### src/rtl/vegeta_tiled_control_if.sv
// Handshake bundle between the VEGETA tiled controller and the blocks it drives.
// The controller takes the slave side; whatever drives jobs and ready pulses takes the master side.
interface vegeta_tiled_control_if #(
  parameter int MAX_TILES = 8
);
  localparam int NT_W = $clog2(MAX_TILES + 1);
  localparam int TI_W = (MAX_TILES > 1) ? $clog2(MAX_TILES) : 1;

  logic            start_multiplication;
  logic [NT_W-1:0] num_tiles;
  logic            abort;
  logic            weight_array_loaded;
  logic            activation_L1_loaded;
  logic            accumulation_L1_loaded;
  logic            output_L2_loaded;

  logic            begin_load;
  logic            start_compute;
  logic            mode;
  logic            output_valid;
  logic [TI_W-1:0] tile_idx;
  logic            busy;
  logic            compute_done;
  logic            error;

  modport slave (
    input  start_multiplication, num_tiles, abort,
    input  weight_array_loaded, activation_L1_loaded, accumulation_L1_loaded,
    input  output_L2_loaded,
    output begin_load, start_compute, mode, output_valid,
    output tile_idx, busy, compute_done, error
  );

  modport master (
    output start_multiplication, num_tiles, abort,
    output weight_array_loaded, activation_L1_loaded, accumulation_L1_loaded,
    output output_L2_loaded,
    input  begin_load, start_compute, mode, output_valid,
    input  tile_idx, busy, compute_done, error
  );
endinterface

### src/rtl/vegeta_tiled_control.sv
// VEGETA top-level controller: walks a programmable number of weight tiles through
// LOAD -> SYNC -> FLOW -> DRAIN -> WRITE, with abort, wait-phase timeout and status.
module vegeta_tiled_control #(
  parameter int K_SCALED  = 4,
  parameter int M_SCALED  = 4,
  parameter int N         = 4,
  parameter int MAX_TILES = 8,
  parameter int TIMEOUT   = 256
) (
  input  logic                   clk,
  input  logic                   rst_n,
  vegeta_tiled_control_if.slave  bus
);

  localparam int NT_W    = $clog2(MAX_TILES + 1);
  localparam int TI_W    = (MAX_TILES > 1) ? $clog2(MAX_TILES) : 1;
  localparam int FLOW_W  = $clog2(K_SCALED + 2) + 1;
  localparam int DRAIN_W = $clog2(N + M_SCALED + 1) + 1;
  localparam int WAIT_W  = (TIMEOUT > 1) ? $clog2(TIMEOUT) : 1;

  localparam logic [FLOW_W-1:0]  FLOW_LAST  = FLOW_W'(K_SCALED);
  localparam logic [DRAIN_W-1:0] DRAIN_LAST = DRAIN_W'(N + M_SCALED - 1);
  localparam logic [WAIT_W-1:0]  WAIT_LAST  = WAIT_W'((TIMEOUT > 0) ? TIMEOUT - 1 : 0);
  localparam logic [NT_W-1:0]    NT_MAX     = NT_W'(MAX_TILES);

  typedef enum logic [2:0] {
    S_IDLE,
    S_LOAD,
    S_SYNC,
    S_FLOW,
    S_DRAIN,
    S_WRITE
  } state_t;

  state_t              state_q, state_d;
  logic [FLOW_W-1:0]   flow_cnt_q, flow_cnt_d;
  logic [DRAIN_W-1:0]  drain_cnt_q, drain_cnt_d;
  logic [WAIT_W-1:0]   wait_cnt_q, wait_cnt_d;
  logic [2:0]          ready_q, ready_d;
  logic [NT_W-1:0]     num_tiles_q, num_tiles_d;
  logic [TI_W-1:0]     tile_idx_q, tile_idx_d;
  logic                compute_done_q, compute_done_d;
  logic                error_q, error_d;

  logic                begin_load_q, begin_load_d;
  logic                start_compute_q, start_compute_d;
  logic                mode_q, mode_d;
  logic                output_valid_q, output_valid_d;
  logic                busy_q, busy_d;

  logic [2:0]          pulses;
  logic                all_ready;
  logic                start_ok;
  logic                timeout_hit;
  logic                last_tile;

  // Bit order {C, A, W}; a pulse in the same cycle as the last sticky flag still counts.
  assign pulses      = {bus.accumulation_L1_loaded, bus.activation_L1_loaded,
                        bus.weight_array_loaded};
  assign all_ready   = &(ready_q | pulses);
  assign start_ok    = bus.start_multiplication && (bus.num_tiles != '0)
                       && (bus.num_tiles <= NT_MAX);
  assign timeout_hit = (TIMEOUT != 0) && (wait_cnt_q == WAIT_LAST);
  assign last_tile   = (NT_W'(tile_idx_q) + NT_W'(1)) == num_tiles_q;

  // NOTE: every variable gets a default at the top of always_comb so no path
  // leaves it unassigned, which would otherwise infer a latch.
  always_comb begin
    state_d        = state_q;
    num_tiles_d    = num_tiles_q;
    tile_idx_d     = tile_idx_q;
    compute_done_d = compute_done_q;
    error_d        = error_q;

    unique case (state_q)
      S_IDLE: begin
        if (start_ok && !bus.abort) begin
          state_d        = S_LOAD;
          num_tiles_d    = bus.num_tiles;
          tile_idx_d     = '0;
          compute_done_d = 1'b0;
          error_d        = 1'b0;
        end
      end
      S_LOAD: begin
        if (all_ready) begin
          state_d = S_SYNC;
        end else if (timeout_hit) begin
          state_d = S_IDLE;
          error_d = 1'b1;
        end
      end
      S_SYNC: state_d = S_FLOW;
      S_FLOW: begin
        if (flow_cnt_q == FLOW_LAST) state_d = S_DRAIN;
      end
      S_DRAIN: begin
        if (drain_cnt_q == DRAIN_LAST) state_d = S_WRITE;
      end
      S_WRITE: begin
        if (bus.output_L2_loaded) begin
          if (last_tile) begin
            state_d        = S_IDLE;
            compute_done_d = 1'b1;
          end else begin
            state_d    = S_LOAD;
            tile_idx_d = tile_idx_q + TI_W'(1);
          end
        end else if (timeout_hit) begin
          state_d = S_IDLE;
          error_d = 1'b1;
        end
      end
      default: state_d = S_IDLE;
    endcase

    // Abort outranks completion and timeout; error keeps whatever it held.
    if (bus.abort && (state_q != S_IDLE)) begin
      state_d        = S_IDLE;
      tile_idx_d     = '0;
      compute_done_d = compute_done_q;
      error_d        = error_q;
    end

    flow_cnt_d  = (state_q == S_FLOW  && state_d == S_FLOW)  ? flow_cnt_q + FLOW_W'(1)   : '0;
    drain_cnt_d = (state_q == S_DRAIN && state_d == S_DRAIN) ? drain_cnt_q + DRAIN_W'(1) : '0;
    wait_cnt_d  = ((state_q == S_LOAD || state_q == S_WRITE) && state_d == state_q)
                  ? wait_cnt_q + WAIT_W'(1) : '0;
    ready_d     = (state_q == S_LOAD && state_d == S_LOAD) ? (ready_q | pulses) : '0;

    // Outputs are decoded from the next state and registered, so they line up with state_q.
    begin_load_d    = (state_d == S_LOAD) && (state_q != S_LOAD);
    start_compute_d = (state_d == S_SYNC);
    mode_d          = (state_d == S_FLOW) || (state_d == S_DRAIN);
    output_valid_d  = (state_d == S_DRAIN) && (state_q != S_DRAIN);
    busy_d          = (state_d != S_IDLE);
  end

  // NOTE: sequential state uses non-blocking assignments so every flop samples
  // the pre-edge values regardless of statement order.
  always_ff @(posedge clk or negedge rst_n) begin
    if (!rst_n) begin
      state_q         <= S_IDLE;
      flow_cnt_q      <= '0;
      drain_cnt_q     <= '0;
      wait_cnt_q      <= '0;
      ready_q         <= '0;
      num_tiles_q     <= '0;
      tile_idx_q      <= '0;
      compute_done_q  <= 1'b0;
      error_q         <= 1'b0;
      begin_load_q    <= 1'b0;
      start_compute_q <= 1'b0;
      mode_q          <= 1'b0;
      output_valid_q  <= 1'b0;
      busy_q          <= 1'b0;
    end else begin
      state_q         <= state_d;
      flow_cnt_q      <= flow_cnt_d;
      drain_cnt_q     <= drain_cnt_d;
      wait_cnt_q      <= wait_cnt_d;
      ready_q         <= ready_d;
      num_tiles_q     <= num_tiles_d;
      tile_idx_q      <= tile_idx_d;
      compute_done_q  <= compute_done_d;
      error_q         <= error_d;
      begin_load_q    <= begin_load_d;
      start_compute_q <= start_compute_d;
      mode_q          <= mode_d;
      output_valid_q  <= output_valid_d;
      busy_q          <= busy_d;
    end
  end

  assign bus.begin_load    = begin_load_q;
  assign bus.start_compute = start_compute_q;
  assign bus.mode          = mode_q;
  assign bus.output_valid  = output_valid_q;
  assign bus.tile_idx      = tile_idx_q;
  assign bus.busy          = busy_q;
  assign bus.compute_done  = compute_done_q;
  assign bus.error         = error_q;

endmodule

### src/flat_wrapper.sv
// flat-port wrapper written by rule: the top's interface ports become plain ports
module vegeta_tiled_control_flat 
#(
  parameter int K_SCALED  = 4,
  parameter int M_SCALED  = 4,
  parameter int N         = 4,
  parameter int MAX_TILES = 8,
  parameter int TIMEOUT   = 256
)
  (clk, rst_n, bus_start_multiplication, bus_num_tiles, bus_abort, bus_weight_array_loaded, bus_activation_L1_loaded, bus_accumulation_L1_loaded, bus_output_L2_loaded, bus_begin_load, bus_start_compute, bus_mode, bus_output_valid, bus_tile_idx, bus_busy, bus_compute_done, bus_error);
  vegeta_tiled_control_if #(.MAX_TILES(MAX_TILES)) bus_i ();
  input  logic clk;
  input  logic rst_n;
  input wire logic [$bits(bus_i.start_multiplication)-1:0] bus_start_multiplication;
  input wire logic [$bits(bus_i.num_tiles)-1:0] bus_num_tiles;
  input wire logic [$bits(bus_i.abort)-1:0] bus_abort;
  input wire logic [$bits(bus_i.weight_array_loaded)-1:0] bus_weight_array_loaded;
  input wire logic [$bits(bus_i.activation_L1_loaded)-1:0] bus_activation_L1_loaded;
  input wire logic [$bits(bus_i.accumulation_L1_loaded)-1:0] bus_accumulation_L1_loaded;
  input wire logic [$bits(bus_i.output_L2_loaded)-1:0] bus_output_L2_loaded;
  output wire logic [$bits(bus_i.begin_load)-1:0] bus_begin_load;
  output wire logic [$bits(bus_i.start_compute)-1:0] bus_start_compute;
  output wire logic [$bits(bus_i.mode)-1:0] bus_mode;
  output wire logic [$bits(bus_i.output_valid)-1:0] bus_output_valid;
  output wire logic [$bits(bus_i.tile_idx)-1:0] bus_tile_idx;
  output wire logic [$bits(bus_i.busy)-1:0] bus_busy;
  output wire logic [$bits(bus_i.compute_done)-1:0] bus_compute_done;
  output wire logic [$bits(bus_i.error)-1:0] bus_error;
  assign bus_i.start_multiplication = bus_start_multiplication;
  assign bus_i.num_tiles = bus_num_tiles;
  assign bus_i.abort = bus_abort;
  assign bus_i.weight_array_loaded = bus_weight_array_loaded;
  assign bus_i.activation_L1_loaded = bus_activation_L1_loaded;
  assign bus_i.accumulation_L1_loaded = bus_accumulation_L1_loaded;
  assign bus_i.output_L2_loaded = bus_output_L2_loaded;
  assign bus_begin_load = bus_i.begin_load;
  assign bus_start_compute = bus_i.start_compute;
  assign bus_mode = bus_i.mode;
  assign bus_output_valid = bus_i.output_valid;
  assign bus_tile_idx = bus_i.tile_idx;
  assign bus_busy = bus_i.busy;
  assign bus_compute_done = bus_i.compute_done;
  assign bus_error = bus_i.error;
  vegeta_tiled_control #(.K_SCALED(K_SCALED), .M_SCALED(M_SCALED), .N(N), .MAX_TILES(MAX_TILES), .TIMEOUT(TIMEOUT)) u_core (.clk(clk), .rst_n(rst_n), .bus(bus_i));
endmodule
### config.mk
export PLATFORM = ihp-sg13g2
export DESIGN_NAME = vegeta_tiled_control_flat
export DESIGN_NICKNAME = d
export VERILOG_FILES = /design/src/rtl/vegeta_tiled_control_if.sv /design/src/rtl/vegeta_tiled_control.sv /design/src/flat_wrapper.sv
export SDC_FILE = /design/constraint.sdc
export NUM_CORES = 1
export LEC_CHECK = 0
export ABC_AREA = 1
export BUFFER_PORTS_ARGS = -buffer_cell sg13g2_buf_2
export CAP_MARGIN = 20
export CORE_MARGIN = 20
export CORE_UTILIZATION = 57
export DETAILED_ROUTE_END_ITERATION = 10
export GPL_TIMING_DRIVEN = 0
export PLACE_DENSITY = 0.81
export RECOVER_POWER = 50
export REMOVE_ABC_BUFFERS = 1
export SYNTH_ARGS = -nofsm -noshare
export SYNTH_HDL_FRONTEND = slang
export SYNTH_SLANG_ARGS = --single-unit
### constraint.sdc
create_clock -name clk -period 1.55 [get_ports clk]
set_input_delay 0.155 -clock clk [delete_from_list [all_inputs] [get_ports clk]]
set_output_delay 0.155 -clock clk [all_outputs]
set_load 0.05 [all_outputs]
; ---- Word level (Yosys, flattened, before mapping)
; Index checks and enable logic that the tools add are counted.
[totals]
register_bits = 37
word_cells = 97
[classes]
n_addsub = 5
magnitude_cmp = 1
n_eq_ne = 24
mux = 26
bitwise = 2
n_reduce_logical = 25
[op_table]
columns = op, n
row1 = two-way mux 3 bit, 12
row2 = one-hot mux 3 bit (6 select lines), 1
row3 = "== test 3 x 2 -> 1 bit, second input constant", 4
row4 = nonzero test 3 bit, 4
row5 = logical AND 1 bit, 10
row6 = AND reduction 5 bit, 2
row7 = "== test 3 bit, second input constant", 3
row8 = "adder 8 x 1 -> 8 bit, second input constant", 1
row9 = "== test 8 bit, second input constant", 1
row10 = two-way mux 8 bit, 1
row11 = two-way mux 1 bit, 7
row12 = "== test 3 x 1 -> 1 bit, second input constant", 2
row13 = "!= test 2 bit, second input constant", 3
row14 = "!= test 3 x 1 -> 1 bit, second input constant", 2
row15 = "!= test 3 bit, second input constant", 2
row16 = one-hot mux 3 bit (2 select lines), 1
row17 = "adder 5 x 1 -> 5 bit, second input constant", 1
row18 = "== test 5 x 3 -> 1 bit, second input constant", 1
row19 = two-way mux 5 bit, 1
row20 = "adder 3 x 1 -> 4 bit, second input constant", 1
row21 = "adder 4 x 1 -> 4 bit, second input constant", 1
row22 = "== test 4 x 3 -> 1 bit, second input constant", 1
row23 = == test 4 bit, 1
row24 = "less-or-equal comparator 4 bit, second input constant", 1
row25 = other kinds (17), 19

; ---- Logic depth before layout (Yosys ltp)
; Gate-level depths: netlist of the first run.
[depth]
ltp_word = 10
depth_mapped = 11

; ---- Worst setup path before layout of the first run
; No wires, ideal clock.
[synth_path]
path_kind = reg-to-reg
from = register u_core.tile_idx_q[0] (netlist: u_core.bus.tile_idx[0])
to = register u_core.drain_cnt_q[0]
setup_ns = 0.129
arrival_time_ns = 1.213
required_time_ns = 1.421
path_slack_ns = 0.208
stages_incl_launch_ff = 10
path_buffers = 0
synth_period_minus_slack_ns = 1.342
cell_sequence = dfrbpq_1 -> nand2_1 -> xnor2_1 -> xnor2_1 -> nand2_1 -> nand2_1 -> nand2_1 -> nor2b_2 -> nand4_1 -> nor2b_1
[synth_via]
elab_chain_len = 9
[synth_rtl]
columns = element, line
row1 = from (decl), vegeta_tiled_control.sv:41  ; logic [TI_W-1:0] tile_idx_q, tile_idx_d;
row2 = from (signal assigned), vegeta_tiled_control.sv:164  ; tile_idx_q <= tile_idx_d;
row3 = adder 3 x 1 -> 4 bit, vegeta_tiled_control.sv:64  ; assign last_tile = (NT_W'(tile_idx_q) + NT_W'(1)) == num_tiles_q;
row4 = == test 4 bit, vegeta_tiled_control.sv:64
row5 = two-way mux 1 bit, vegeta_tiled_control.sv:102  ; if (last_tile) begin
row6 = two-way mux 3 bit, vegeta_tiled_control.sv:101  ; if (bus.output_L2_loaded) begin
row7 = one-hot mux 3 bit (6 select lines), vegeta_tiled_control.sv:75  ; unique case (state_q)
row8 = two-way mux 3 bit, vegeta_tiled_control.sv:118  ; if (bus.abort && (state_q != S_IDLE)) begin
row9 = == test 3 bit, vegeta_tiled_control.sv:126  ; drain_cnt_d = (state_q == S_DRAIN && state_d == S_DRAIN) ? drain_cnt_q + DRAIN_W'(1) : '0;
row10 = logical AND 1 bit, vegeta_tiled_control.sv:126
row11 = two-way mux 5 bit, vegeta_tiled_control.sv:126
row12 = via u_core.drain_cnt_d[0], vegeta_tiled_control.sv:37  ; logic [DRAIN_W-1:0] drain_cnt_q, drain_cnt_d;
row13 = to (signal assigned), vegeta_tiled_control.sv:160  ; drain_cnt_q <= drain_cnt_d;
row14 = to (decl), vegeta_tiled_control.sv:37
; The timed path passes the listed nets, and every way through them passes these cells.
; A chain may end at the register's enable or synchronous reset.

; ---- Worst setup path in the final report of the first run
[layout_path]
from = register u_core.wait_cnt_q[1]
to = register u_core.ready_q[2]
[layout_via]
elab_chain_len = 8
[layout_rtl]
columns = element, line
row1 = from (decl), vegeta_tiled_control.sv:38  ; logic [WAIT_W-1:0] wait_cnt_q, wait_cnt_d;
row2 = from (signal assigned), vegeta_tiled_control.sv:161  ; wait_cnt_q <= wait_cnt_d;
row3 = == test 8 bit (*), vegeta_tiled_control.sv:63  ; assign timeout_hit = (TIMEOUT != 0) && (wait_cnt_q == WAIT_LAST);
row4 = two-way mux 3 bit (*), "vegeta_tiled_control.sv:88, vegeta_tiled_control.sv:109"
row5 = "two-way mux 3 bit, on equally long branches", "vegeta_tiled_control.sv:101, vegeta_tiled_control.sv:86"
row6 = one-hot mux 3 bit (6 select lines) (*), vegeta_tiled_control.sv:75
row7 = two-way mux 3 bit (*), vegeta_tiled_control.sv:118
row8 = == test 3 x 1 -> 1 bit (*), vegeta_tiled_control.sv:129  ; ready_d = (state_q == S_LOAD && state_d == S_LOAD) ? (ready_q | pulses) : '0;
row9 = logical AND 1 bit (*), vegeta_tiled_control.sv:129
row10 = two-way mux 3 bit (*), vegeta_tiled_control.sv:129
row11 = via u_core.ready_d[2], vegeta_tiled_control.sv:39  ; logic [2:0] ready_q, ready_d;
row12 = to (signal assigned), vegeta_tiled_control.sv:162  ; ready_q <= ready_d;
row13 = to (decl), vegeta_tiled_control.sv:39
; The timed path passes the listed nets; every way through them passes the cells marked *.

==> results of run 1 <==
-- worst max-delay path, cell delays in order (launching register included) --
cell	delay, ps
dfrbpq_1	220
nand3_1	140
nor3_2	170
nand4_1	220
o21ai_1	110
nand3_1	170
buf_1	110
nand3_1	50
buf_4	120
nor3_1	40
-- timing repair --
action / in CTS / in global routing
setup buffers: 2 / 11
pin swaps: 0 / 4
gates resized for setup: 0 / 2
endpoints found under the setup margin: 8 / 23
cloned: 0 / 0
-- cell type report --
cell class,count,area [um2]
inverter,22,121.6
timing repair buffer,41,353.8
clock inverter,3,16.33
sequential,37,1814
clock buffer,9,130.6
fill,270,1649
multi-input combinational,134,1257
-- state kept, by name (all words and copies together), names as in the netlist, 3 cells and up --
register,count
u_core.drain_cnt_q,5
u_core.wait_cnt_q,8
u_core.ready_q,3
u_core.num_tiles_q,4
u_core.flow_cnt_q,4
u_core.state_q,3
u_core.bus.tile_idx,3
-- path summary, 6_finish.rpt --
path	cells after the start	slack, ps	end	from
max in group asynchronous	4	770	u_core.ready_q[0]$_DFF_PN0_	rst_n
min reg2reg	1	270	u_core.flow_cnt_q[0]$_DFF_PN0_	u_core.flow_cnt_q[0]$_DFF_PN0_
max	9	90	u_core.ready_q[2]$_DFF_PN0_	u_core.wait_cnt_q[1]$_DFF_PN0_
min	3	100	u_core.num_tiles_q[3]$_DFFE_PN0P_	bus_num_tiles[3]
max reg2reg	9	90	u_core.ready_q[2]$_DFF_PN0_	u_core.wait_cnt_q[1]$_DFF_PN0_
min in group asynchronous	2	230	u_core.wait_cnt_q[5]$_DFF_PN0_	rst_n
-- report_power, final --
part | total, uW | switching (uW) | internal [uW]
sequential | 1550 | 56.9 | 1490
clock | 431 | 213 | 218
combinational | 480 | 308 | 172
total | 2460 | 578 | 1880
-- per-layer routing --
metal | global-route usage, % | up-vias
Metal3 | 9.498 | 35
Metal4 | 0 | 0
Metal5 | 0 | -
Metal2 | 16.64 | 677
Metal1 | - | 756
-- synth_stat cells, drive strengths merged --
library cell	n	share of area, %
buf	1	0.28
nor2b	8	2.4
nand3	13	3.7
nand4	4	1.4
dfrbpq	37	57
a21oi	3	0.85
inv	22	3.8
xnor2	9	4.1
nor3	20	6.1
nand2b	5	1.4
o21ai	9	2.6
mux2	3	1.7
nand3b	1	0.40
nand2	27	6.1
nor2	27	6.3
xor2	5	2.3
-- stage by stage --
step | setup TNS (ps) | hold WS (ps) | utilization [%] | power, uW
global placement | 0 | 260.4 | 63.29 | 1961
detailed placement | -31.58 | 265.2 | 64.24 | 1992
global route | -50.19 | 94.15 | 69.13 | 2563
floorplan | 0 | 246.3 | - | 1852
finish | 0 | 104.5 | 69.13 | 2460
CTS | 0 | 95.86 | 67.54 | 2430
-- cell families after synthesis --
| family | count (synthesis) |
|---|---|
| and+or+nand+nor | 105 |
| DFF | 37 |
| buffers and inverters | 23 |
| xor gates and xnor gates | 14 |
| AOI/OAI and AO/OA | 12 |
| muxes | 3 |
==> flow_summary.json, run 1 <==
{
  "synth_comb_area_leader": "simple AND/OR/NAND/NOR gates",
  "initialDrtViolationCount": 127,
  "fin_ws_ps": 93.32,
  "crit_required_ps": 1660,
  "status": "complete, no violations",
  "nWellTaps": 0,
  "wl_per_cell_um": 22.36,
  "cp-start-kind": "register",
  "synthToLayoutAreaGrowth_pct": 15.42,
  "power.leakage_uw": 0.1164,
  "port_buffers": 21,
  "ioPinCount": 22,
  "cts_tree": "built",
  "layout_commonest_cell": "dfrbpq_1",
  "place_ws_ps": -21.21,
  "core_um2": 5343,
  "htree_levels": 3,
  "hold_viol": 0,
  "dr_total_vias": 1468,
  "dr.pass1.iters": 4,
  "synth-xor-area-share_pct": 6.349,
  "synth_area_per_cell_um2": 16.50,
  "grt_first_pass_wirelength_um": 8848,
  "wl_metal4_um": 154,
  "grt_antenna_before_repair": 0,
  "finClkSkew_ps": 3.670,
  "fmax_mhz": 686.5,
  "netlist_area_um2": 3201,
  "synth-simple-area-share_pct": 27.83,
  "timing.max_cap.violations": 0,
  "finalSetupViolCount": 0,
  "placed_area_um2": 3433,
  "period_minus_slack_ps": 1457,
  "globalplace.congestion": 0.4934,
  "ys_seq_elements": 37,
  "ant_nets": 0,
  "insertion_delay_ps": 220,
  "finalWirelength_um": 5500,
  "clock-sinks": 37,
  "worst-setup-path-type": "reg -> reg",
  "cts_root_buffer": "buf_4",
  "grt_max_degree": 9,
  "maxSlewHeadroom_pct": 88.20,
  "first_global_vias": 1465,
  "maxSlewViolCount": 0,
  "cts_made_buffers": 9,
  "diodes": 0,
  "drv_fanout": 0,
  "drive_gt1_share_pct": 14.23,
  "synth_cell_types": 20,
  "ir_worst_vdd_uv": 4712,
  "dieArea_um2": 13210,
  "dp.cells": 221,
  "via_per_inst": 5.967,
  "layout.cells.most_common_list": "dfrbpq_1 (36), nand2_1 (27), nor2_1 (25), inv_1 (24), buf_1 (22)",
  "syn_inst": 194,
  "wl_metal2_um": 3040,
  "ctsHoldBuffers": 0,
  "tightest_slew_ps": 295.9,
  "dr.max_layer_used": "Metal4",
  "die_w_um": 114.9,
  "clockBufferDepth": 2,
  "fin_nets": 257,
  "rows": 19,
  "period_share_pct": 93.98,
  "grtUsageTotal_pct": 6.311,
  "layout.cells.non_filler": 246,
  "wl_metal3_um": 2305,
  "synthMuxAreaShare_pct": 1.701,
  "p_per_area_nw_per_um2": 666.0,
  "ys_seq_area_share_pct": 56.63,
  "dp.final_hpwl_um": 4101,
  "path_clk_slew_ps": 40,
  "arrival_ps": 1560,
  "synth_compound_area_share_pct": 3.401,
  "path_max_fanout": 4,
  "grt-ovfl-total": 0,
  "cp-end-kind": "register",
  "drc_errors": 0,
  "start_util_pct": 59.90,
  "hp-class": "in -> reg",
  "die_h_um": 114.9,
  "synth_warnings": 1,
  "fin_area_um2": 3694
}
No activity file was read; power rests on OpenSTA's default activity.
==> inputs of run 2 (changes only) <==
- ABC_AREA: 1 -> not set
- CORE_UTILIZATION: 57 -> 52
- PLACE_DENSITY: 0.81 -> 0.77
- clock period: 1.55 -> 1.2 ns (I/O delays scaled with it)
==> run 2 against run 1 <==
- sequential share of layout area down 6.3 points
- largest power group unchanged
- final cell count increased by 15%
- synthesized area rose by 6.1%
- core utilization increased by 1.4 points
- first-iteration DRC count decreased by 14%
- the run now ends with negative setup slack unresolved
- count of clock-buffer cells in the layout is the same
- clock power rose by 30%
- largest cell class unchanged
- setup slack got worse by 200 ps
- final area grew 16%
==> flow_summary.json, run 2 <==
{
  "hold_viol": 0,
  "yosysMostFrequentCell": "dfrbpq_1",
  "grt_first_pass_wirelength_um": 9597,
  "netlist_area_um2": 3397,
  "placed_area_um2": 3556,
  "clkPwrFrac_pct": 17.9,
  "fin_ws_ps": -109.4,
  "synth_top_area_share_pct": 53.37,
  "ys_seq_elements": 37,
  "power.leakage_uw": 0.1366,
  "cp-end-kind": "register",
  "syn_inst": 195,
  "p_int_uw": 2434,
  "hp-class": "in -> reg",
  "die_h_um": 120.8,
  "layout.cells.most_common_list": "buf_1 (58), dfrbpq_1 (22), buf_2 (21), dfrbpq_2 (15)",
  "p_sw_share_pct": 22.43,
  "synthFlopType": "dfrbpq_1",
  "hold_ws_ps": 79.19,
  "rsz0062_at_grt": "yes",
  "violations": "negative setup slack",
  "largest_register_ffs": 8,
  "timing.max_cap.violations": 0,
  "crit_required_ps": 1300,
  "cts_made_buffers": 9,
  "cp-start-kind": "register",
  "ant_nets": 0,
  "period_minus_slack_ps": 1309,
  "layout_commonest_cell": "buf_1",
  "worst-setup-path-type": "reg -> reg",
  "insertion_delay_ps": 220,
  "status": "finished, violations left",
  "arrival_ps": 1410,
  "synthToLayoutAreaGrowth_pct": 26.66,
  "combPwrFrac_pct": 20.3,
  "wl_metal4_um": 441,
  "grt-ovfl-total": 0,
  "wl_metal2_um": 3434,
  "port_buffers": 21,
  "nWellTaps": 0,
  "tns_ps": -1722,
  "finalWirelength_um": 6581,
  "drc_errors": 0,
  "grt_antenna_before_repair": 0,
  "ioPinCount": 22,
  "ctsHoldBuffers": 0,
  "ff2ff_setup_slack_ps": -110,
  "die_w_um": 120.8,
  "finalSetupViolCount": 25,
  "seqPwrFrac_pct": 61.8,
  "synth_warnings": 1,
  "wl_metal3_um": 2706,
  "layout.cells.non_filler": 283,
  "initialDrtViolationCount": 109,
  "drv_fanout": 0,
  "drive_gt1_share_pct": 30.04,
  "htree_levels": 3,
  "maxSlewHeadroom_pct": 89.61,
  "fin_nets": 294,
  "dr_total_vias": 1705,
  "dr.pass1.iters": 4,
  "first_global_vias": 1578,
  "biggestRegsByFlops": "u_core.wait_cnt_q x8, u_core.drain_cnt_q x5",
  "finClkSkew_ps": 7.822,
  "dp.cells": 220,
  "dieArea_um2": 14600,
  "place_ws_ps": -328.8,
  "synth_area_leaders": "dfrbpq_1 (53%), nor2_1 (5.3%), nand2_1 (3.8%)",
  "clock-sinks": 37,
  "core_um2": 6096,
  "path_max_fanout": 5,
  "grt_max_degree": 9,
  "ir_worst_vdd_uv": 5176,
  "rows": 20,
  "p_switching_uw": 704.1,
  "synth_cell_types": 29,
  "p_per_area_nw_per_um2": 729.6,
  "start_util_pct": 55.71,
  "period_share_pct": 109.1,
  "fmax_mhz": 763.7,
  "synth_area_per_cell_um2": 17.42,
  "synth_top_cell_by_area": "dfrbpq_1",
  "wl_per_cell_um": 23.25,
  "globalplace.congestion": 0.4911,
  "cts_root_buffer": "buf_4",
  "path_clk_slew_ps": 40,
  "dp.final_hpwl_um": 4142,
  "diodes": 0,
  "cts_tree": "built",
  "via_per_inst": 6.025,
  "grtUsageTotal_pct": 6.091,
  "fin_area_um2": 4302,
  "tightest_slew_ps": 260.6,
  "maxSlewViolCount": 0,
  "ys_seq_area_share_pct": 53.37,
  "clockBufferDepth": 2,
  "regMostFlops": "u_core.wait_cnt_q",
  "ys_top_cells_by_count": "dfrbpq_1 (37), nor2_1 (25), nand2_1 (18), inv_1 (12), o21ai_1 (12)"
}
run 2: final timing paths:
path                                                 from                                  to  cells past startpoint
setup / recovery           u_core.wait_cnt_q[0]$_DFF_PN0_           u_core.bus.mode$_DFF_PN0_                      8
max in group asynchronous                           rst_n     u_core.drain_cnt_q[4]$_DFF_PN0_                      4
setup reg to reg           u_core.wait_cnt_q[0]$_DFF_PN0_           u_core.bus.mode$_DFF_PN0_                      8
min in group asynchronous                           rst_n         u_core.ready_q[1]$_DFF_PN0_                      2
hold reg to reg               u_core.state_q[1]$_DFF_PN0_  u_core.bus.start_compute$_DFF_PN0_                      1
hold / removal                                  bus_abort         u_core.state_q[1]$_DFF_PN0_                      2
run 2: cell families after synthesis:
group                  Yosys count  synth area share [%]
AND/OR/NAND/NOR                 95                 24.79
XOR/XNOR                        17                 7.265
multiplexers                     5                 2.831
flip-flops                      37                 53.37
AO/OA/AOI/OAI                   23                 6.782
buffers and inverters           18                 4.968
run 2: power groups by stage:
stage | Combinational, uW | Clock (uW) | Sequential (uW)
6_report | 638 | 562 | 1940
5_1_grt | 690 | 626 | 1950
4_1_cts | 545 | 574 | 1920
3_5_place_dp | 465 | 0 | 1930
3_3_place_gp | 451 | 0 | 1930
2_1_floorplan | 288 | 0 | 1970
run 2: final cells by class:
type	count	area [um2]
flip-flops and latches	37	1840
multi-input cells	140	1575
inverters	12	67.13
clock inverters	3	16.33
repair buffers	82	673.1
fillers	284	1794
clock buffers	9	130.6
run 2: metrics by stage:
| step | power [uW] | utilization, % |
|---|---|---|
| 5_1_grt | 3264 | 70.57 |
| 3_5_place_dp | 2400 | 58.33 |
| 3_3_place_gp | 2385 | 57.14 |
| 6_report | 3139 | 70.57 |
| 4_1_cts | 3038 | 65.80 |
| 2_1_floorplan | 2261 | - |
run 2: what timing repair did:
action                     in CTS  in global routing
gates resized for setup        29                 27
setup endpoints to repair      31                 34
setup buffers                  27                 24
pin swaps                      17                 18
run 2: worst max-delay path, cell delays in order (launching register included):
cell      delay, ps
dfrbpq_2        190
nand4_1         110
buf_2           110
nor2_2           80
buf_1            90
nor4_1           50
nor4_2          200
and2_2          190
mux2_1          160
run 2: layer usage:
metal,part of all wire [%],global-route usage (%)
Metal2,52,15.94
Metal3,41,9.257
Metal4,6.7,0
Metal5,0,0
